$ cat src/rtl/dff_reg_arbiter_if.sv
// Requester-side bus of the shared-register arbiter: request/data in, grant/ack/status out.
// The master modport faces the producers and the slave modport faces the arbiter.
interface dff_reg_arbiter_if #(
  parameter int N_REQ   = 4,
  parameter int WIDTH   = 8,
  parameter int OWNER_W = 2
);
  logic [N_REQ-1:0]       req;
  logic [N_REQ*WIDTH-1:0] din;
  logic [N_REQ-1:0]       gnt;
  logic [N_REQ-1:0]       ack;
  logic [WIDTH-1:0]       q;
  logic                   q_valid;
  logic                   busy;
  logic [OWNER_W-1:0]     owner;

  modport master (
    output req, din,
    input  gnt, ack, q, q_valid, busy, owner
  );

  modport slave (
    input  req, din,
    output gnt, ack, q, q_valid, busy, owner
  );
endinterface

$ cat src/rtl/dff_reg_arbiter.sv
// Round-robin arbiter that loads one requester's word into a shared register,
// holds the grant for HOLD_CYCLES cycles, then rotates priority past the owner.
module dff_reg_arbiter #(
  parameter int N_REQ       = 4,
  parameter int WIDTH       = 8,
  parameter int HOLD_CYCLES = 2,
  parameter int OWNER_W     = 2
) (
  input  logic           clk,
  input  logic           rst_n,
  dff_reg_arbiter_if.slave bus
);

  localparam int                   CNT_W     = (HOLD_CYCLES > 1) ? $clog2(HOLD_CYCLES) : 1;
  localparam logic [CNT_W-1:0]     CNT_LAST  = CNT_W'(HOLD_CYCLES - 1);
  localparam logic [OWNER_W:0]     N_REQ_X   = (OWNER_W + 1)'(N_REQ);
  localparam logic [OWNER_W-1:0]   OWNER_MAX = OWNER_W'(N_REQ - 1);
  localparam logic [N_REQ-1:0]     ONE_HOT0  = N_REQ'(1);

  typedef enum logic [1:0] {
    S_IDLE,
    S_GRANT,
    S_HOLD
  } state_t;

  state_t             state_reg;
  logic [OWNER_W-1:0] ptr_reg;
  logic [OWNER_W-1:0] owner_reg;
  logic [CNT_W-1:0]   cnt_reg;
  logic [N_REQ-1:0]   gnt_reg;
  logic [N_REQ-1:0]   ack_reg;
  logic [WIDTH-1:0]   q_reg;
  logic               q_valid_reg;
  logic               busy_reg;

  logic [WIDTH-1:0]   din_arr [N_REQ];
  logic [OWNER_W-1:0] win_next;
  logic [OWNER_W:0]   cand;

  generate
    for (genvar gi = 0; gi < N_REQ; gi++) begin : g_din
      assign din_arr[gi] = bus.din[gi*WIDTH +: WIDTH];
    end
  endgenerate

  // Scan from the farthest offset back towards ptr so the nearest set bit wins.
  always_comb begin
    win_next = '0;
    cand     = '0;
    for (int k = N_REQ - 1; k >= 0; k--) begin
      cand = {1'b0, ptr_reg} + (OWNER_W + 1)'(k);
      if (cand >= N_REQ_X) begin
        cand = cand - N_REQ_X;
      end
      if (bus.req[cand[OWNER_W-1:0]]) begin
        win_next = cand[OWNER_W-1:0];
      end
    end
  end

  always_ff @(posedge clk or negedge rst_n) begin
    if (!rst_n) begin
      state_reg   <= S_IDLE;
      ptr_reg     <= '0;
      owner_reg   <= '0;
      cnt_reg     <= '0;
      gnt_reg     <= '0;
      ack_reg     <= '0;
      q_reg       <= '0;
      q_valid_reg <= 1'b0;
      busy_reg    <= 1'b0;
    end else begin
      case (state_reg)
        S_IDLE: begin
          if (|bus.req) begin
            state_reg <= S_GRANT;
            gnt_reg   <= ONE_HOT0 << win_next;
            owner_reg <= win_next;
            busy_reg  <= 1'b1;
          end
        end
        S_GRANT: begin
          // gnt_reg is already one-hot on the owner, so it doubles as the ack pattern.
          q_reg       <= din_arr[owner_reg];
          q_valid_reg <= 1'b1;
          ack_reg     <= gnt_reg;
          cnt_reg     <= '0;
          state_reg   <= S_HOLD;
        end
        S_HOLD: begin
          ack_reg <= '0;
          if (cnt_reg == CNT_LAST) begin
            gnt_reg   <= '0;
            busy_reg  <= 1'b0;
            ptr_reg   <= (owner_reg == OWNER_MAX) ? '0 : owner_reg + OWNER_W'(1);
            state_reg <= S_IDLE;
          end else begin
            cnt_reg <= cnt_reg + CNT_W'(1);
          end
        end
        default: begin
          state_reg <= S_IDLE;
        end
      endcase
    end
  end

  assign bus.gnt     = gnt_reg;
  assign bus.ack     = ack_reg;
  assign bus.q       = q_reg;
  assign bus.q_valid = q_valid_reg;
  assign bus.busy    = busy_reg;
  assign bus.owner   = owner_reg;

endmodule

$ cat src/flat_wrapper.sv
// flat-port wrapper written by rule: the top's interface ports become plain ports
module dff_reg_arbiter_flat 
#(
  parameter int N_REQ       = 4,
  parameter int WIDTH       = 8,
  parameter int HOLD_CYCLES = 2,
  parameter int OWNER_W     = 2
)
  (clk, rst_n, bus_req, bus_din, bus_gnt, bus_ack, bus_q, bus_q_valid, bus_busy, bus_owner);
  dff_reg_arbiter_if #(.N_REQ(N_REQ), .WIDTH(WIDTH), .OWNER_W(OWNER_W)) bus_i ();
  input  logic clk;
  input  logic rst_n;
  input wire logic [$bits(bus_i.req)-1:0] bus_req;
  input wire logic [$bits(bus_i.din)-1:0] bus_din;
  output wire logic [$bits(bus_i.gnt)-1:0] bus_gnt;
  output wire logic [$bits(bus_i.ack)-1:0] bus_ack;
  output wire logic [$bits(bus_i.q)-1:0] bus_q;
  output wire logic [$bits(bus_i.q_valid)-1:0] bus_q_valid;
  output wire logic [$bits(bus_i.busy)-1:0] bus_busy;
  output wire logic [$bits(bus_i.owner)-1:0] bus_owner;
  assign bus_i.req = bus_req;
  assign bus_i.din = bus_din;
  assign bus_gnt = bus_i.gnt;
  assign bus_ack = bus_i.ack;
  assign bus_q = bus_i.q;
  assign bus_q_valid = bus_i.q_valid;
  assign bus_busy = bus_i.busy;
  assign bus_owner = bus_i.owner;
  dff_reg_arbiter #(.N_REQ(N_REQ), .WIDTH(WIDTH), .HOLD_CYCLES(HOLD_CYCLES), .OWNER_W(OWNER_W)) u_core (.clk(clk), .rst_n(rst_n), .bus(bus_i));
endmodule
$ cat config.mk
export PLATFORM = asap7
export DESIGN_NAME = dff_reg_arbiter_flat
export DESIGN_NICKNAME = d
export VERILOG_FILES = /design/src/rtl/dff_reg_arbiter_if.sv /design/src/rtl/dff_reg_arbiter.sv /design/src/flat_wrapper.sv
export SDC_FILE = /design/constraint.sdc
export NUM_CORES = 1
export LEC_CHECK = 0
export ABC_AREA = 1
export BUFFER_PORTS_ARGS = -buffer_cell BUFx3_ASAP7_75t_R
export CAP_MARGIN = 20
export CORE_ASPECT_RATIO = 1.4
export CORE_MARGIN = 0.5
export CORE_UTILIZATION = 50
export CORNER = TC
export CTS_CLUSTER_SIZE = 28
export DETAILED_ROUTE_END_ITERATION = 8
export PLACE_DENSITY = 0.78
export SYNTH_ARGS = -nofsm -noshare
export SYNTH_HDL_FRONTEND = slang
export SYNTH_SLANG_ARGS = --single-unit
$ cat constraint.sdc
# times in ps, capacitances in fF
create_clock -name clk -period 440 [get_ports clk]
set_clock_uncertainty 20 [all_clocks]
set_input_delay 44 -clock clk [delete_from_list [all_inputs] [get_ports clk]]
set_output_delay 44 -clock clk [all_outputs]
set_load 2 [all_outputs]
$ cat asap7_excerpts/config.mk
# Some lines of asap7/config.mk
# A value set with ?= is a default, which the design's own settings replace.
export DONT_USE_CELLS          = *x1p*_ASAP7* *xp*_ASAP7*
export DONT_USE_CELLS          += SDF* ICG*
export IO_PLACER_H             ?= M4
export IO_PLACER_V             ?= M5
export PLACE_DENSITY ?= 0.60
export MIN_ROUTING_LAYER       ?= M2
export MIN_CLK_ROUTING_LAYER   ?= M4
export MAX_ROUTING_LAYER       ?= M7
$ cat asap7_excerpts/tech.lef
# Some lines of asap7/lef/asap7_tech_1x_201209.lef
LAYER M1
  TYPE ROUTING ;
  DIRECTION VERTICAL ;
  PITCH 0.036 ;
  WIDTH 0.018 ;
END M1
LAYER M2
  TYPE ROUTING ;
  DIRECTION HORIZONTAL ;
  WIDTH 0.018 ;
  PITCH 0.045 0.036 ;
END M2
LAYER M3
  TYPE ROUTING ;
  DIRECTION VERTICAL ;
  PITCH 0.036 ;
  WIDTH 0.018 ;
END M3
LAYER M4
  TYPE ROUTING ;
  DIRECTION HORIZONTAL ;
  PITCH 0.048 ;
  WIDTH 0.024 ;
END M4
LAYER M5
  TYPE ROUTING ;
  DIRECTION VERTICAL ;
  PITCH 0.048 ;
  WIDTH 0.024 ;
END M5
LAYER M6
  TYPE ROUTING ;
  DIRECTION HORIZONTAL ;
  PITCH 0.064 ;
  WIDTH 0.032 ;
END M6
LAYER M7
  TYPE ROUTING ;
  DIRECTION VERTICAL ;
  PITCH 0.064 ;
  WIDTH 0.032 ;
  TYPE ROUTING ;
  DIRECTION VERTICAL ;
END M7
# Some lines of asap7/lef/asap7sc7p5t_28_R_1x_220121a.lef
SITE asap7sc7p5t
  CLASS CORE ;
  SIZE 0.054 BY 0.270 ;
END asap7sc7p5t
$ cat asap7_excerpts/setRC.tcl
# Some lines of asap7/setRC.tcl
# Resistance in kohm and capacitance in fF, per um of wire. Final timing uses extracted values instead.
set_layer_rc -layer M2 -resistance 4.62311E-02 -capacitance 1.84542E-01
set_layer_rc -layer M3 -resistance 3.63251E-02 -capacitance 1.53955E-01
set_layer_rc -layer M4 -resistance 2.03083E-02 -capacitance 1.89434E-01
set_layer_rc -layer M5 -resistance 1.93005E-02 -capacitance 1.71593E-01
set_layer_rc -layer M6 -resistance 1.18619E-02 -capacitance 1.76146E-01
set_layer_rc -layer M7 -resistance 1.25311E-02 -capacitance 1.47030E-01
set_wire_rc -signal -resistance 3.23151E-02 -capacitance 1.73323E-01
set_wire_rc -clock -resistance 5.13971E-02 -capacitance 1.44549E-01
$ cat asap7_excerpts/cells.lib
/* Excerpt of the cell library that the flow read, with its values unchanged. It holds, for a
   selection of cell families, the type with the most total area after synthesis (run 1). Some cells
   of the worst setup path after synthesis (run 1) are included. Delay tables are given for some
   arcs of that path, cut to the rows and columns near its slews and loads. Further tables are
   examples, with their first few index points only. All files have the units and conditions of the
   first. Everything else is left out. */
/* asap7/lib/NLDM/asap7sc7p5t_AO_RVT_TT_nldm_211120.lib.gz */
library (asap7sc7p5t_AO_RVT_TT_nldm_211120) {
  delay_model : table_lookup;
  capacitive_load_unit (1,ff);
  leakage_power_unit : "1pW";
  time_unit : "1ps";
  voltage_unit : "1V";
  input_threshold_pct_fall : 50;
  input_threshold_pct_rise : 50;
  nom_temperature : 25;
  nom_voltage : 0.7;
  output_threshold_pct_fall : 50;
  output_threshold_pct_rise : 50;
  slew_lower_threshold_pct_fall : 10;
  slew_lower_threshold_pct_rise : 10;
  slew_upper_threshold_pct_fall : 90;
  slew_upper_threshold_pct_rise : 90;
  operating_conditions (PVT_0P7V_25C) {
    process : 1;
    temperature : 25;
    voltage : 0.7;
  }
  lu_table_template (delay_template_7x7_x1) {
    variable_1 : input_net_transition;
    variable_2 : total_output_net_capacitance;
  }
  cell (AO21x1_ASAP7_75t_R) {
    area : 0.08748;
    leakage_power () {
      value : 121.333;
    }
    pin (Y) {
      direction : output;
      function : "(A1 * A2) + (B)";
      max_capacitance : 46.08;
    }
    pin (A1) {
      direction : input;
      capacitance : 0.556025;
      rise_capacitance : 0.556025;
      fall_capacitance : 0.547479;
    }
    pin (A2) {
      direction : input;
      capacitance : 0.57002;
      rise_capacitance : 0.57002;
      fall_capacitance : 0.56961;
    }
    pin (B) {
      direction : input;
      capacitance : 0.570737;
      rise_capacitance : 0.56451;
      fall_capacitance : 0.570737;
    }
  }
  cell (AOI21x1_ASAP7_75t_R) {
    area : 0.11664;
    pin (Y) {
      direction : output;
      function : "(!A1 * !B) + (!A2 * !B)";
      max_capacitance : 23.04;
      timing () {
        related_pin : "A1";
        timing_sense : negative_unate;
        timing_type : combinational;
        cell_fall (delay_template_7x7_x1) {
          index_1 ("10, 20, 40");
          index_2 ("1.44, 2.88, 5.76, 11.52");
          values ( \
            "11.6793, 15.8575, 24.0835, 40.409", \
            "14.8763, 19.2206, 27.3657, 43.7184", \
            "19.3821, 25.0564, 34.2292, 50.5157" \
          );
        }
      }
    }
    pin (A1) {
      direction : input;
      capacitance : 1.11252;
      rise_capacitance : 1.09883;
      fall_capacitance : 1.11252;
    }
    pin (A2) {
      direction : input;
      capacitance : 0.963289;
      rise_capacitance : 0.963289;
      fall_capacitance : 0.962465;
    }
    pin (B) {
      direction : input;
      capacitance : 1.13437;
      rise_capacitance : 1.13437;
      fall_capacitance : 1.1324;
    }
  }
}
/* asap7/lib/NLDM/asap7sc7p5t_INVBUF_RVT_TT_nldm_220122.lib.gz */
library (asap7sc7p5t_INVBUF_RVT_TT_nldm_211120) {
  lu_table_template (delay_template_7x7_x1) {
    variable_1 : input_net_transition;
    variable_2 : total_output_net_capacitance;
  }
  cell (BUFx12f_ASAP7_75t_R) {
    area : 0.26244;
    pin (Y) {
      direction : output;
      function : "A";
      max_capacitance : 368.64;
      timing () {
        related_pin : "A";
        timing_sense : positive_unate;
        timing_type : combinational;
        cell_fall (delay_template_7x7_x1) {
          index_1 ("40, 80");
          index_2 ("5.76, 11.52, 23.04, 46.08");
          values ( \
            "27.5888, 30.0249, 34.0631, 41.1239", \
            "35.7581, 38.3931, 42.6129, 49.87" \
          );
        }
      }
    }
    pin (A) {
      direction : input;
      capacitance : 2.34288;
      rise_capacitance : 2.34288;
      fall_capacitance : 2.34141;
    }
  }
  cell (INVx1_ASAP7_75t_R) {
    area : 0.04374;
    leakage_power () {
      value : 51.1588;
    }
    pin (Y) {
      direction : output;
      function : "!A";
      max_capacitance : 46.08;
    }
    pin (A) {
      direction : input;
      capacitance : 0.619928;
      rise_capacitance : 0.619928;
      fall_capacitance : 0.619647;
    }
  }
}
/* asap7/lib/NLDM/asap7sc7p5t_OA_RVT_TT_nldm_211120.lib.gz */
library (asap7sc7p5t_OA_RVT_TT_nldm_211120) {
  lu_table_template (delay_template_7x7_x1) {
    variable_1 : input_net_transition;
    variable_2 : total_output_net_capacitance;
  }
  cell (OA21x2_ASAP7_75t_R) {
    area : 0.10206;
    leakage_power () {
      value : 177.822;
    }
    pin (Y) {
      direction : output;
      function : "(A1 * B) + (A2 * B)";
      max_capacitance : 92.16;
    }
    pin (A1) {
      direction : input;
      capacitance : 0.554684;
      rise_capacitance : 0.547145;
      fall_capacitance : 0.554684;
    }
    pin (A2) {
      direction : input;
      capacitance : 0.584891;
      rise_capacitance : 0.583924;
      fall_capacitance : 0.584891;
    }
    pin (B) {
      direction : input;
      capacitance : 0.572654;
      rise_capacitance : 0.572654;
      fall_capacitance : 0.565111;
    }
  }
  cell (OAI21x1_ASAP7_75t_R) {
    area : 0.11664;
    pin (Y) {
      direction : output;
      function : "(!A1 * !A2) + (!B)";
      max_capacitance : 46.08;
      timing () {
        related_pin : "A1";
        timing_sense : negative_unate;
        timing_type : combinational;
        cell_fall (delay_template_7x7_x1) {
          index_1 ("20, 40, 80");
          index_2 ("1.44, 2.88");
          values ( \
            "12.9974, 17.48", \
            "16.0822, 21.3603", \
            "20.3794, 27.0943" \
          );
        }
      }
    }
    pin (A1) {
      direction : input;
      capacitance : 1.1124;
      rise_capacitance : 1.1124;
      fall_capacitance : 1.09705;
    }
    pin (A2) {
      direction : input;
      capacitance : 0.952497;
      rise_capacitance : 0.952497;
      fall_capacitance : 0.952422;
    }
    pin (B) {
      direction : input;
      capacitance : 1.25069;
      rise_capacitance : 1.24855;
      fall_capacitance : 1.25069;
    }
  }
}
/* asap7/lib/NLDM/asap7sc7p5t_SEQ_RVT_TT_nldm_220123.lib */
library (asap7sc7p5t_SEQ_RVT_TT_nldm_220123) {
  lu_table_template (delay_template_7x7) {
    variable_1 : input_net_transition;
    variable_2 : total_output_net_capacitance;
  }
  power_lut_template (passive_power_template_7x1) {
    variable_1 : input_transition_time;
  }
  cell (DFFASRHQNx1_ASAP7_75t_R) {
    area : 0.37908;
    leakage_power () {
      value : 288.555;
    }
    pin (QN) {
      direction : output;
      function : "IQN";
      max_capacitance : 46.08;
      timing () {
        related_pin : "CLK";
        timing_sense : non_unate;
        timing_type : rising_edge;
        cell_fall (delay_template_7x7) {
          index_1 ("5, 10");
          index_2 ("2.88, 5.76");
          values ( \
            "67.2161, 80.6453", \
            "68.9454, 82.3745" \
          );
        }
      }
    }
    pin (CLK) {
      direction : input;
      capacitance : 0.462899;
      rise_capacitance : 0.462899;
      fall_capacitance : 0.461096;
      internal_power () {
        when : "(!D * !RESETN * !SETN * !QN)";
        rise_power (passive_power_template_7x1) {
          index_1 ("5, 10");
          values ( \
            "0.267014, 0.264108" \
          );
        }
      }
    }
    pin (D) {
      direction : input;
      capacitance : 0.561679;
      rise_capacitance : 0.561679;
      fall_capacitance : 0.558755;
    }
    pin (RESETN) {
      direction : input;
      capacitance : 0.73979;
      rise_capacitance : 0.73979;
      fall_capacitance : 0.737324;
    }
    pin (SETN) {
      direction : input;
      capacitance : 1.07945;
      rise_capacitance : 1.07724;
      fall_capacitance : 1.07945;
    }
    ff (IQN,IQNN) {
      clear : "!SETN";
      clocked_on : "CLK";
      next_state : "!D";
      preset : "!RESETN";
    }
  }
}
/* asap7/lib/NLDM/asap7sc7p5t_SIMPLE_RVT_TT_nldm_211120.lib.gz */
library (asap7sc7p5t_SIMPLE_RVT_TT_nldm_211120) {
  lu_table_template (delay_template_7x7_x1) {
    variable_1 : input_net_transition;
    variable_2 : total_output_net_capacitance;
  }
  cell (NAND2x2_ASAP7_75t_R) {
    area : 0.1458;
    pin (Y) {
      direction : output;
      function : "(!A) + (!B)";
      max_capacitance : 92.16;
      timing () {
        related_pin : "A";
        timing_sense : negative_unate;
        timing_type : combinational;
        cell_rise (delay_template_7x7_x1) {
          index_1 ("10, 20");
          index_2 ("1.44, 2.88, 5.76");
          values ( \
            "12.0015, 14.9962, 20.89", \
            "15.6461, 18.69, 24.5359" \
          );
        }
      }
    }
    pin (A) {
      direction : input;
      capacitance : 1.92205;
      rise_capacitance : 1.92205;
      fall_capacitance : 1.84754;
    }
    pin (B) {
      direction : input;
      capacitance : 2.03952;
      rise_capacitance : 2.03814;
      fall_capacitance : 2.03952;
    }
  }
  cell (NOR2x1_ASAP7_75t_R) {
    area : 0.08748;
    pin (Y) {
      direction : output;
      function : "(!A * !B)";
      max_capacitance : 46.08;
      timing () {
        related_pin : "B";
        timing_sense : negative_unate;
        timing_type : combinational;
        cell_rise (delay_template_7x7_x1) {
          index_1 ("20, 40");
          index_2 ("1.44, 2.88");
          values ( \
            "15.8252, 21.623", \
            "20.4139, 27.8606" \
          );
        }
      }
    }
    pin (A) {
      direction : input;
      capacitance : 1.00136;
      rise_capacitance : 0.963743;
      fall_capacitance : 1.00136;
    }
    pin (B) {
      direction : input;
      capacitance : 1.01718;
      rise_capacitance : 1.01718;
      fall_capacitance : 1.01471;
    }
  }
  cell (NOR2x2_ASAP7_75t_R) {
    area : 0.1458;
    pin (Y) {
      direction : output;
      function : "(!A * !B)";
      max_capacitance : 92.16;
      timing () {
        related_pin : "B";
        timing_sense : negative_unate;
        timing_type : combinational;
        cell_rise (delay_template_7x7_x1) {
          index_1 ("20, 40, 80");
          index_2 ("2.88, 5.76");
          values ( \
            "16.01, 21.7877", \
            "20.4957, 27.949", \
            "26.5314, 36.6688" \
          );
        }
      }
    }
    pin (A) {
      direction : input;
      capacitance : 1.93079;
      rise_capacitance : 1.86264;
      fall_capacitance : 1.93079;
    }
    pin (B) {
      direction : input;
      capacitance : 2.05083;
      rise_capacitance : 2.05083;
      fall_capacitance : 2.04352;
    }
  }
}
== Yosys cells after proc, flatten, opt, wreduce, memory -nomap -nowiden ==
Cells that the tools add are included.

* Register bits: 25
* Bits of input ports: 38
* Output and inout bits: 20
* Word-level logic and storage cells: 74

* $add $sub $neg: 9
* Magnitude comparators: 9
* Equal/unequal tests: 5
* Shift-type cells: 1
* Muxes and demuxes: 32
* Bitwise operators: 1
* Reductions and logical operators: 8

{| class="wikitable"
|+ Operator list
! operator !! count
|-
| 2-to-1 mux 2 bit || 11
|-
| binary-select mux 8 bit (select 2 bit) || 1
|-
| 2-to-1 mux 8 bit || 2
|-
| one-hot mux 4 bit (2 select lines) || 2
|-
| greater-or-equal comparator 3 bit, second input constant || 4
|-
| less-than comparator 2 x 3 -> 1 bit, second input constant || 4
|-
| binary-select mux 1 bit (select 2 bit) || 4
|-
| 2-to-1 mux 4 bit || 2
|-
| subtractor 2 x 1 -> 2 bit, second input constant || 4
|-
| 2-to-1 mux 1 bit || 7
|-
| adder 2 x 2 -> 3 bit, second input constant || 2
|-
| one-hot mux 2 bit (3 select lines) || 1
|-
| AND reduction 2 bit || 3
|-
| == test 2 bit, second input constant || 2
|-
| != test 2 x 1 -> 1 bit, second input constant || 2
|-
| one-hot mux 1 bit (2 select lines) || 2
|-
| nonzero test 2 bit || 2
|-
| OR reduction 4 bit || 1
|-
| << shifter 1 x 2 -> 4 bit, first input constant || 1
|-
| adder 2 x 1 -> 3 bit, second input constant || 1
|-
| greater-or-equal comparator 2 x 3 -> 1 bit, second input constant || 1
|-
| NOT 2 -> 3 bit || 1
|-
| AND reduction 3 bit || 1
|-
| adder 2 x 1 -> 2 bit, second input constant || 1
|-
| 3 further kinds || 3
|}

== Longest topological paths before layout ==
Gate-level depths: netlist (run 1).

* Depth after elaboration: 12
* Mapped depth: 9
* Mapped depth without buffers: 9

== Least setup slack after synthesis (run 1) ==
Ideal clock, no wire load.

* Path kind: register to register
* Start point: reg u_core.ptr_reg[0]
* End point: reg u_core.gnt_reg[3] (netlist: u_core.bus.gnt[3])
* Library setup time: 25.7 ps
* Data arrival time: 235.5 ps
* Path slack: 158.8 ps
* Stages on the path, launching flop included: 9
* Path buffers: 1
* Cells stage by stage: DFFASRHQNx1 > BUFx12f > NAND2x2 > AOI21x1 > NOR2x2 > OAI21x1 > NOR2x1 > OAI21x1 > OAI21x1

* Word-level cells in the longest chain between the ends: 12

{| class="wikitable"
|+ RTL lines
! element !! RTL line !! RTL
|-
| start: declaration || dff_reg_arbiter.sv:27 || <nowiki>logic [OWNER_W-1:0] ptr_reg;</nowiki>
|-
| start signal: assignment || dff_reg_arbiter.sv:95 || <nowiki>ptr_reg <= (owner_reg == OWNER_MAX) ? '0 : owner_reg + OWNER_W'(1);</nowiki>
|-
| adder 2 x 2 -> 3 bit || dff_reg_arbiter.sv:51 || <nowiki>cand = {1'b0, ptr_reg} + (OWNER_W + 1)'(k);</nowiki>
|-
| greater-or-equal comparator 3 bit or subtractor 2 x 1 -> 2 bit (tied branches) || dff_reg_arbiter.sv:52, dff_reg_arbiter.sv:53 ||
|-
| 2-to-1 mux 2 bit || dff_reg_arbiter.sv:52 || <nowiki>if (cand >= N_REQ_X) begin</nowiki>
|-
| binary-select mux 1 bit (select 2 bit) || dff_reg_arbiter.sv:55 || <nowiki>if (bus.req[cand[OWNER_W-1:0]]) begin</nowiki>
|-
| 2-to-1 mux 1 bit (implied by the code) || dff_reg_arbiter.sv:55 ||
|-
| 2-to-1 mux 2 bit (3 in series) || dff_reg_arbiter.sv:55 ||
|-
| 2-to-1 mux 2 bit * || dff_reg_arbiter.sv:55 ||
|-
| << shifter 1 x 2 -> 4 bit * || dff_reg_arbiter.sv:77 || <nowiki>gnt_reg <= ONE_HOT0 << win_next;</nowiki>
|-
| 2-to-1 mux 4 bit * || dff_reg_arbiter.sv:75 || <nowiki>if (|bus.req) begin</nowiki>
|-
| one-hot mux 4 bit (2 select lines) * || dff_reg_arbiter.sv:73 || <nowiki>case (state_reg)</nowiki>
|-
| end signal: assignment || dff_reg_arbiter.sv:77 ||
|-
| end: declaration || dff_reg_arbiter.sv:30 || <nowiki>logic [N_REQ-1:0] gnt_reg;</nowiki>
|}

Every way passes the cells marked *; elsewhere a longest branch is shown, timed or not. The select of a mux whose other input is x is not followed.
A chain may end at the register's enable or synchronous reset.

== Worst setup path after layout (run 1) ==
Same ends and word-level chain as after synthesis.

== Cells and area after synthesis (run 1), for the excerpt's cell types ==
{| class="wikitable"
|+ Instances and area
! library cell !! count !! area of all instances (µm²)
|-
| DFFASRHQNx1 || 25 || 9.477
|-
| OA21x2 || 41 || 4.184
|-
| INVx1 || 34 || 1.487
|-
| AO21x1 || 16 || 1.400
|-
| OAI21x1 || 12 || 1.400
|-
| NOR2x1 || 14 || 1.225
|-
| NAND2x2 || 7 || 1.021
|-
| AOI21x1 || 6 || 0.700
|-
| NOR2x2 || 3 || 0.437
|-
| BUFx12f || 1 || 0.262
|-
| types not in the excerpt (14) || 36 || 3.587
|-
| total || 195 || 25.180
|}

== Worst setup path after synthesis (run 1), arc by arc ==
Ideal clock, no wire load.

* Path kind: register to register
* Launch clock arrival: 0.0 ps

{| class="wikitable"
|+ Arcs
! library cell !! pins !! transitions !! slew at the input (ps) !! output load (fF) !! arc delay (ps)
|-
| DFFASRHQNx1 || CLK -> QN || rise -> fall || 0.0 || 5.61 || 78.2
|-
| BUFx12f || A -> Y || fall -> fall || 55.5 || 13.57 || 34.0
|-
| NAND2x2 || A -> Y || fall -> rise || 15.1 || 2.20 || 15.5
|-
| AOI21x1 || A1 -> Y || rise -> fall || 17.7 || 3.97 || 21.5
|-
| NOR2x2 || B -> Y || fall -> rise || 31.1 || 3.45 || 19.8
|-
| OAI21x1 || B -> Y || rise -> fall || 24.9 || 2.03 || 18.0
|-
| NOR2x1 || B -> Y || fall -> rise || 21.2 || 2.22 || 19.3
|-
| OAI21x1 || A1 -> Y || rise -> fall || 25.9 || 1.90 || 15.4
|-
| OAI21x1 || A2 -> Y || fall -> rise || 21.4 || 0.56 || 13.7
|}

* Data arrival time: 235.5 ps
* Data required time: 394.3 ps
* Path slack: 158.8 ps

==> results of run 1 <==
tightest hold or removal path: stages:
cell,delay (ps)
BUFx2,13
BUFx3,15
BUFx2,51
layer usage:
metal	vias up	routed length (µm)	GRT usage
M7	-	0	0
M6	0	0	0
M5	0	17	0.0359
M4	22	30	0.0254
M3	90	229	0.196
M2	961	145	0.170
M1	767	-	-
stage by stage:
| stage | worst slack [ps] | hold WS [ps] | std cells | util |
|---|---|---|---|---|
| 2_1_floorplan | 159 | 2.84 | 219 | - |
| 3_3_place_gp | 122 | 33.8 | 331 | 0.673 |
| 3_5_place_dp | 118 | 34.0 | 331 | 0.673 |
| 4_1_cts | 114 | 8.21 | 337 | 0.683 |
| 5_1_grt | 105 | 8.38 | 337 | 0.683 |
| 6_report | 113 | 5.66 | 337 | 0.683 |
worst paths after layout:
path | from | to | slack [ps] | cells after the start
min reg2reg | u_core.cnt_reg$_DFFE_PN0P_ | u_core.state_reg[1]$_DFFE_PN0P_ | 44 | 1
min | rst_n | u_core.bus.q_valid$_DFFE_PN0P_ | 6 | 3
min in group clk | bus_din[6] | u_core.bus.q[6]$_DFFE_PN0P_ | 21 | 4
max reg2reg | u_core.ptr_reg[0]$_DFFE_PN0P_ | u_core.bus.gnt[3]$_DFFE_PN0P_ | 113 | 9
max in group asynchronous | rst_n | u_core.ptr_reg[1]$_DFFE_PN0P_ | 359 | 3
max | u_core.ptr_reg[0]$_DFFE_PN0P_ | u_core.bus.gnt[3]$_DFFE_PN0P_ | 113 | 9
logic make-up after synthesis:
logic type             count (synthesis)  share of synthesized area
AO/OA/AOI/OAI                         79                      0.326
XOR/XNOR                               2                     0.0133
buffers and inverters                 44                     0.0973
flip-flops                            25                      0.376
other                                  1                    0.00174
AND/OR/NAND/NOR                       44                      0.185
cell type report:
cell class	count	share of cell area
clock buffer	3	0.00666
clock inverter	1	0.00355
inverter	37	0.0510
multi-input combinational	125	0.402
sequential	25	0.289
tap	60	0.0533
tie	25	0.0333
timing repair buffer	61	0.162
power by group:
| group | internal (W) | switching [W] |
|---|---|---|
| registers | 0.000104 | 0.0000220 |
| clock network | 0.00000880 | 0.0000224 |
| logic | 0.000165 | 0.000190 |
synthesized netlist by cell type, drive strengths merged:
library cell,count,area share
OA21,41,0.17
INV,37,0.067
DFFASRHQN,25,0.38
NAND2,19,0.082
NOR2,17,0.066
AO21,16,0.056
OAI21,12,0.056
BUF,7,0.031
AOI21,6,0.028
AO22,4,0.021
AND2,3,0.010
NAND3,2,0.013
XOR2,2,0.013
AND3,1,0.0035
NOR3,1,0.0064
OR4,1,0.0041
TIEHI,1,0.0017
timing repair:
| action | in CTS | in global routing |
|---|---|---|
| hold buffers | 2 | 0 |
| gates resized for setup | 0 | 0 |
| hold endpoints to repair | 25 | 0 |
==> flow_summary.yaml, run 1 <==
status:
  outcome: "completed"
layout:
  register_area_um2: 9.48
  fin_nets: 316
  finalInstanceArea_um2: 32.8
  nFillCells: 282
  multiInputGateArea_um2: 13.2
  diodes: 0
  drive_above_1_share: 0.444
  layout_commonest_cell: "BUFx3"
  final_cell_mix: "BUFx3, OA21x2, INVx1"
  largest_register_ffs: 8
  area_growth_syn_to_layout_pct: 30.5
route:
  routed_via_density: 5.46
  firstDrtPassIters: 2
  ant_nets: 0
  vias: 1840
  wire_per_inst_um: 1.26
  drtIter0Drc: 32
  wl_um: 423
  drc: 0
timing:
  final_max_slew_viol_count: 0
  setup_viol: 0
  tightest_slew_ps: 112
  fin_crit_ps: 327
  hold_viol: 0
  post-route-period-util: 0.743
  tns_ps: 0
  timing.fmax_mhz: 3060
  rsz0062_at_grt: "false"
  relSlewSlack: 0.650
floorplan:
  boundaryPins: 58
  die_area_um2: 65.7
  row_count: 30
  die_y_um: 9.40
  core_area_um2: 48.1
  chipWidth_um: 7.00
  start_util: 0.523
placed_design:
  dp_hpwl_um: 360
  placement.io_buffers: 57
  place_area_um2: 32.4
  gp_congestion: 0.547
clock_tree:
  clkTransAtPathRegs_ps: 48
  htree_levels: 1
  cts-root-buf: "BUFx2"
  cts_tree: "done"
  clockBufferDepth: 2
  cts_setup_buffers: 0
  clk_latency_ps: 53
  cts_buffers: 3
  cts_sinks: 25
global_routing:
  grt-ovfl-total: 0
  grt_max_degree: 26
  grt_pass1_wl_um: 754
  grt_pass1_vias: 1883
  grtUsageTotal: 0.0881
synthesis:
  yosysSeqAreaShare: 0.376
  netlist_area_um2: 25.2
  ys_seq_elements: 25
  synth_cell_types: 24
  avgSynthCellArea_um2: 0.129
  synth_cells: 195
  ys_warn_count: 1
pwr:
  leakage_nw: 23.4
  p_total_w: 0.000512
  powerDensity_mw_per_mm2: 15600
  ir_worst_vdd_uv: 2780
setup_path:
  crit_chain: "BUFx3 -> XOR2x1 -> INVx2 -> NOR2x2 -> NOR2x1 -> NAND2x1 -> AOI21x1 -> OAI21x1 -> OAI21x1"
  cp.required_ps: 454
  max_stage_delay_ps: 88
  worst-path-buf-inv: 2
  arrival_ps: 341
  worstSetupPathType: "reg2reg"
  worstPathMaxFanout: 9
  cpMaxStageDelayCell: "DFFASRHQNx1"
  critPathLaunchType: "flop"
  crit_family: "flip-flops"
  cp_common_cell: "OAI21x1"
  end_kind: "flop"
hold_path:
  hold_class: "in2async"
run:
  drv_cap: 0
No activity file was read; power rests on OpenSTA's default activity.
==> run 2, diff against run 1 <==
- clock period: 440 -> 310 ps (I/O delays scaled with it)
==> run 2 against run 1 <==
Count of clock-buffer cells in the layout up 1. Routed wire length fell by 0.47%. Die area unchanged. Via count is 1.4% higher. Sequential share of layout area fell by 0.42 points. First-iteration DRC count is 19% higher. Non-clock buffer count is 4 higher. Cell count grew 1.2%. Utilization grew 1.0 points. Highest routed layer unchanged.
==> flow_summary.yaml, run 2 (synthesized netlist as in run 1, its figures left out) <==
status:
  outcome: "completed"
layout:
  area_growth_syn_to_layout_pct: 32.4
  diodes: 0
  layout_commonest_cell: "BUFx3"
  finalInstanceArea_um2: 33.3
  largest_register_ffs: 8
  fin_nets: 320
  final_cell_mix: "BUFx3, OA21x2, INVx1"
  drive_above_1_share: 0.452
clock_tree:
  clk_latency_ps: 50
  cts-root-buf: "BUFx2"
  clockBufferDepth: 2
  cts_sinks: 25
  htree_levels: 1
  cts_setup_buffers: 0
  clkTransAtPathRegs_ps: 42
  cts_tree: "done"
  cts_buffers: 3
floorplan:
  row_count: 30
  chipWidth_um: 7.00
  boundaryPins: 58
  core_area_um2: 48.1
  die_area_um2: 65.7
  die_y_um: 9.40
  start_util: 0.523
timing:
  setup_slack_ps: 13.8
  relSlewSlack: 0.661
  hold_viol: 0
  rsz0062_at_grt: "false"
  tns_ps: 0
  fin_crit_ps: 296
  timing.fmax_mhz: 3380
  final_max_slew_viol_count: 0
  tightest_slew_ps: 108
  post-route-period-util: 0.956
  setup_viol: 0
placed_design:
  gp_congestion: 0.525
  place_area_um2: 32.7
  pre_cts_slack_ps: 17.4
  placement.io_buffers: 57
  dp_hpwl_um: 365
setup_path:
  max_stage_delay_ps: 67
  worstSetupPathType: "reg2reg"
  critPathLaunchType: "flop"
  startpoint: "u_core.ptr_reg[0]$_DFFE_PN0P_"
  cpMaxStageDelayCell: "DFFASRHQNx1"
  r2r-start: "u_core.ptr_reg[0]$_DFFE_PN0P_"
  end_kind: "flop"
  cp.required_ps: 322
  arrival_ps: 308
  worstPathMaxFanout: 12
  crit_chain: "BUFx6f -> INVx3 -> NAND2x1 -> AOI21x1 -> NOR2x1 -> INVx1 -> NAND2x1 -> AOI21x1 -> OAI21x1 -> OAI21x1"
run:
  drv_cap: 0
pwr:
  ir_worst_vdd_uv: 4360
  leakage_nw: 24.0
  powerDensity_mw_per_mm2: 22400
route:
  firstDrtPassIters: 2
  ant_nets: 0
  wire_per_inst_um: 1.23
  drtIter0Drc: 38
  vias: 1866
  routed_via_density: 5.47
  wl_um: 421
  drc: 0
global_routing:
  grt_max_degree: 26
  grt_pass1_vias: 1851
  grtUsageTotal: 0.0872
  grt_pass1_wl_um: 741
  grt-ovfl-total: 0
hold_path:
  hold_class: "in2reg"
  min_from: "bus_din[1]"
-- run 2: changes by cell type in the layout (fill, tap and decap cells not counted), sizes merged --
cell / change
BUF: +5
INV: -1
-- run 2: area by class of cell --
cell class / instances / area (µm²)
clock buffer: 4 / 0.423
fill: 287 / 14.8
inverter: 37 / 1.68
tie: 25 / 1.09
sequential: 25 / 9.48
multi-input combinational: 125 / 13.2
tap: 60 / 1.75
timing repair buffer: 65 / 5.70
-- run 2: worst max-delay path, delay by kind of cell (launching register included) --
kind,cells,cell delay [ps]
flip-flops,1,67
AO/OA/AOI/OAI,4,71
AND/OR/NAND/NOR,3,51
buffers and inverters,3,66
-- run 2: through the flow --
| stage | instances | util | hold WS [ps] | total power, W |
|---|---|---|---|---|
| final | 341 | 0.693 | 11.5 | 0.000746 |
| after global routing | 341 | 0.693 | 9.37 | 0.000778 |
| after CTS | 341 | 0.693 | 10.2 | 0.000751 |
| after detailed placement | 334 | 0.679 | 20.5 | 0.000700 |
| after global placement | 334 | 0.679 | 20.5 | 0.000698 |
| after floorplan | 219 | - | -10.2 | 0.000613 |
-- run 2: final timing paths --
kind | to | slack, ps | depth (start not counted)
max | u_core.bus.gnt[3]$_DFFE_PN0P_ | 14 | 10
min | u_core.bus.q[1]$_DFFE_PN0P_ | 12 | 4
max reg2reg | u_core.bus.gnt[3]$_DFFE_PN0P_ | 14 | 10
min reg2reg | u_core.state_reg[1]$_DFFE_PN0P_ | 44 | 1
max in group asynchronous | u_core.bus.q[3]$_DFFE_PN0P_ | 227 | 4
min in group asynchronous | u_core.bus.ack[0]$_DFFE_PN0P_ | 12 | 4
-- run 2: routing by layer --
metal | wire length [µm] | GRT usage
M7 | 0 | 0
M6 | 0 | 0
M5 | 14 | 0.0339
M4 | 27 | 0.0235
M3 | 230 | 0.194
M2 | 148 | 0.171
-- run 2: where the power goes --
part,internal [W],switching (W)
logic,0.000242,0.000284
registers,0.000148,0.0000198
clock network,0.0000235,0.0000282
-- run 2: repair_timing --
item	in CTS	in global routing
resized for setup	0	0
hold buffers	3	0
endpoints found under the setup margin	0	0
endpoints found under the hold margin	25	0
==> run 3, diff against run 2 <==
- ABC_AREA: 1 -> unset
- PLACE_DENSITY: 0.78 -> 0.79
- clock period: 310 -> 280 ps (I/O delays scaled with it)
==> run 3 against run 2 <==
Area after synthesis is 13% lower. Flip-flop and latch count stayed put. Non-clock buffer count stayed put. Clock power is 10% lower. Setup slack better by 11 ps. Final area is 11% lower. Count of clock-buffer cells in the layout is 1 lower. Hold slack worse by 3.8 ps. Largest power group unchanged.
==> flow_summary.yaml, run 3 <==
clock_tree:
  post_cts_resized: 0
  clkTransAtPathRegs_ps: 44
  cts-root-buf: "BUFx2"
  cts_buffers: 3
  clk_latency_ps: 52
  cts_tree: "done"
  cts_setup_buffers: 0
  htree_levels: 1
  clockBufferDepth: 2
  cts_sinks: 25
setup_path:
  r2r_slack_ps: 32
  rr_worst_depth: 5
  worstPathMaxFanout: 19
  arrival_ps: 207
  crit_end: "bus_owner[0]"
  end_kind: "output port"
  timing.rr.end: "u_core.bus.owner[0]$_DFFE_PN0P_"
  cp.required_ps: 232
  critPathLaunchType: "flop"
  r2r-start: "u_core.ptr_reg[1]$_DFFE_PN0P_"
  startpoint: "u_core.bus.owner[0]$_DFFE_PN0P_"
  worstSetupPathType: "reg2out"
global_routing:
  grt_max_degree: 26
  grt_pass1_vias: 1757
  grt_pass1_wl_um: 703
  grtUsageTotal: 0.0950
  grt-ovfl-total: 0
timing:
  tightest_slew_ps: 108
  final_max_slew_viol_count: 0
  rsz0062_at_grt: "false"
  relSlewSlack: 0.662
  fin_crit_ps: 255
  post-route-period-util: 0.911
  hold_viol: 0
  setup_viol: 0
  tns_ps: 0
  timing.fmax_mhz: 3920
route:
  routed_via_density: 5.69
  wire_per_inst_um: 1.43
  ant_nets: 0
  drtIter0Drc: 32
  vias: 1657
  wl_um: 415
  drc: 0
  firstDrtPassIters: 2
placed_design:
  placement.io_buffers: 57
  place_area_um2: 29.0
  dp_hpwl_um: 350
  gp_congestion: 0.498
floorplan:
  core_area_um2: 42.0
  boundaryPins: 58
  row_count: 28
  start_util: 0.523
  chipWidth_um: 6.60
  die_area_um2: 58.4
  die_y_um: 8.85
synthesis:
  synthArstFlopShare: 1.00
  yosysSeqAreaShare: 0.431
  synth_ff_type: "DFFASRHQNx1"
  synth.most_common_cell: "DFFASRHQNx1"
  netlist_area_um2: 22.0
  synthTopCellsByArea: "DFFASRHQNx1, AO211x2, AND2x2, AO21x1, OA211x2"
  synth_cells: 149
  synth_area_leader_cell: "DFFASRHQNx1"
  synth_cell_types: 29
  synth_top_cell_area_share: 0.431
  avgSynthCellArea_um2: 0.148
  ys_seq_elements: 25
  ys_warn_count: 1
  synthTopCellsByCount: "DFFASRHQNx1, INVx1, AND2x2, AO21x1, OA211x2"
layout:
  drive_above_1_share: 0.540
  nFillCells: 248
  diodes: 0
  largest_register_ffs: 8
  layout_commonest_cell: "BUFx3"
  final_cell_mix: "BUFx3, DFFASRHQNx1, TIEHIx1"
  finalInstanceArea_um2: 29.7
  fin_nets: 274
  fin_util: 0.705
  area_growth_syn_to_layout_pct: 34.9
run:
  drv_cap: 0
hold_path:
  hold_class: "in2reg"
pwr:
  ir_worst_vdd_uv: 9290
  powerDensity_mw_per_mm2: 21100
  leakage_nw: 20.8
status:
  outcome: "completed"
[run 3: area by class of cell]
| class | count | area, µm² | area share |
|---|---|---|---|
| clock inverters | 1 | 0.0875 | 0.00295 |
| clock buffers | 3 | 0.219 | 0.00737 |
| tie cells | 25 | 1.09 | 0.0369 |
| flip-flops and latches | 25 | 9.48 | 0.320 |
| well taps | 56 | 1.63 | 0.0551 |
| repair buffers | 65 | 5.61 | 0.189 |
| multi-input cells | 90 | 10.3 | 0.347 |
| inverters | 26 | 1.24 | 0.0418 |
[run 3: power by group]
part / internal [W] / total [W] / switching (W) / leakage, nW
registers: 0.000164 / 0.000196 / 0.0000327 / 4.25
clock network: 0.0000130 / 0.0000465 / 0.0000335 / 0.307
logic: 0.000203 / 0.000382 / 0.000179 / 16.2
[run 3: kinds of logic after synthesis]
group           after synthesis  share of synthesized area
other cells                   1                    0.00199
simple gates                 32                      0.131
flops                        25                      0.431
xor+xnor                      1                    0.00729
buf+inv                      33                     0.0988
compound gates               57                      0.330
[run 3: critical path, cell delays in order, from the launching register on]
cell and delay (ps):
DFFASRHQNx1 63, BUFx3 34, INVx5 27, BUFx3 26
[run 3: how the worst min path moves through the flow]
stage / from / endpoint / slack (ps) / cells past startpoint
4_1_cts: bus_req[1] / u_core.bus.gnt[1]$_DFFE_PN0P_ / 6 / 4
2_1_floorplan: rst_n / u_core.bus.ack[0]$_DFFE_PN0P_ / -13 / 0
6_report: bus_req[1] / u_core.bus.gnt[1]$_DFFE_PN0P_ / 8 / 4
3_3_place_gp: rst_n / u_core.bus.ack[2]$_DFFE_PN0P_ / 18 / 1
5_1_grt: bus_req[3] / u_core.bus.gnt[0]$_DFFE_PN0P_ / 5 / 4
3_5_place_dp: rst_n / u_core.bus.ack[1]$_DFFE_PN0P_ / 19 / 1
[run 3: per-stage QoR]
stage / worst slack [ps] / cells / total power [W] / hold slack (ps)
detailed placement: 42.8 / 282 / 0.000581 / 18.7
finish: 24.8 / 291 / 0.000625 / 7.72
global route: 13.9 / 291 / 0.000649 / 4.53
global placement: 46.1 / 282 / 0.000574 / 17.9
floorplan: 55.0 / 173 / 0.000513 / -13.2
CTS: 23.9 / 291 / 0.000628 / 5.86
[run 3: what timing repair did]
| action | CTS | global route |
|---|---|---|
| hold buffers | 5 | 0 |
| endpoints found under the setup margin | 0 | 0 |
| endpoints found under the hold margin | 28 | 0 |
[run 3: per-layer routing]
metal	global-route usage	part of all wire	vias up	wire length [µm]
M1	-	-	653	-
M2	0.183	0.31	856	129
M3	0.203	0.52	102	217
M4	0.0229	0.072	46	30
M5	0.0526	0.092	0	38
M6	0	0	0	0
M7	0	0	-	0
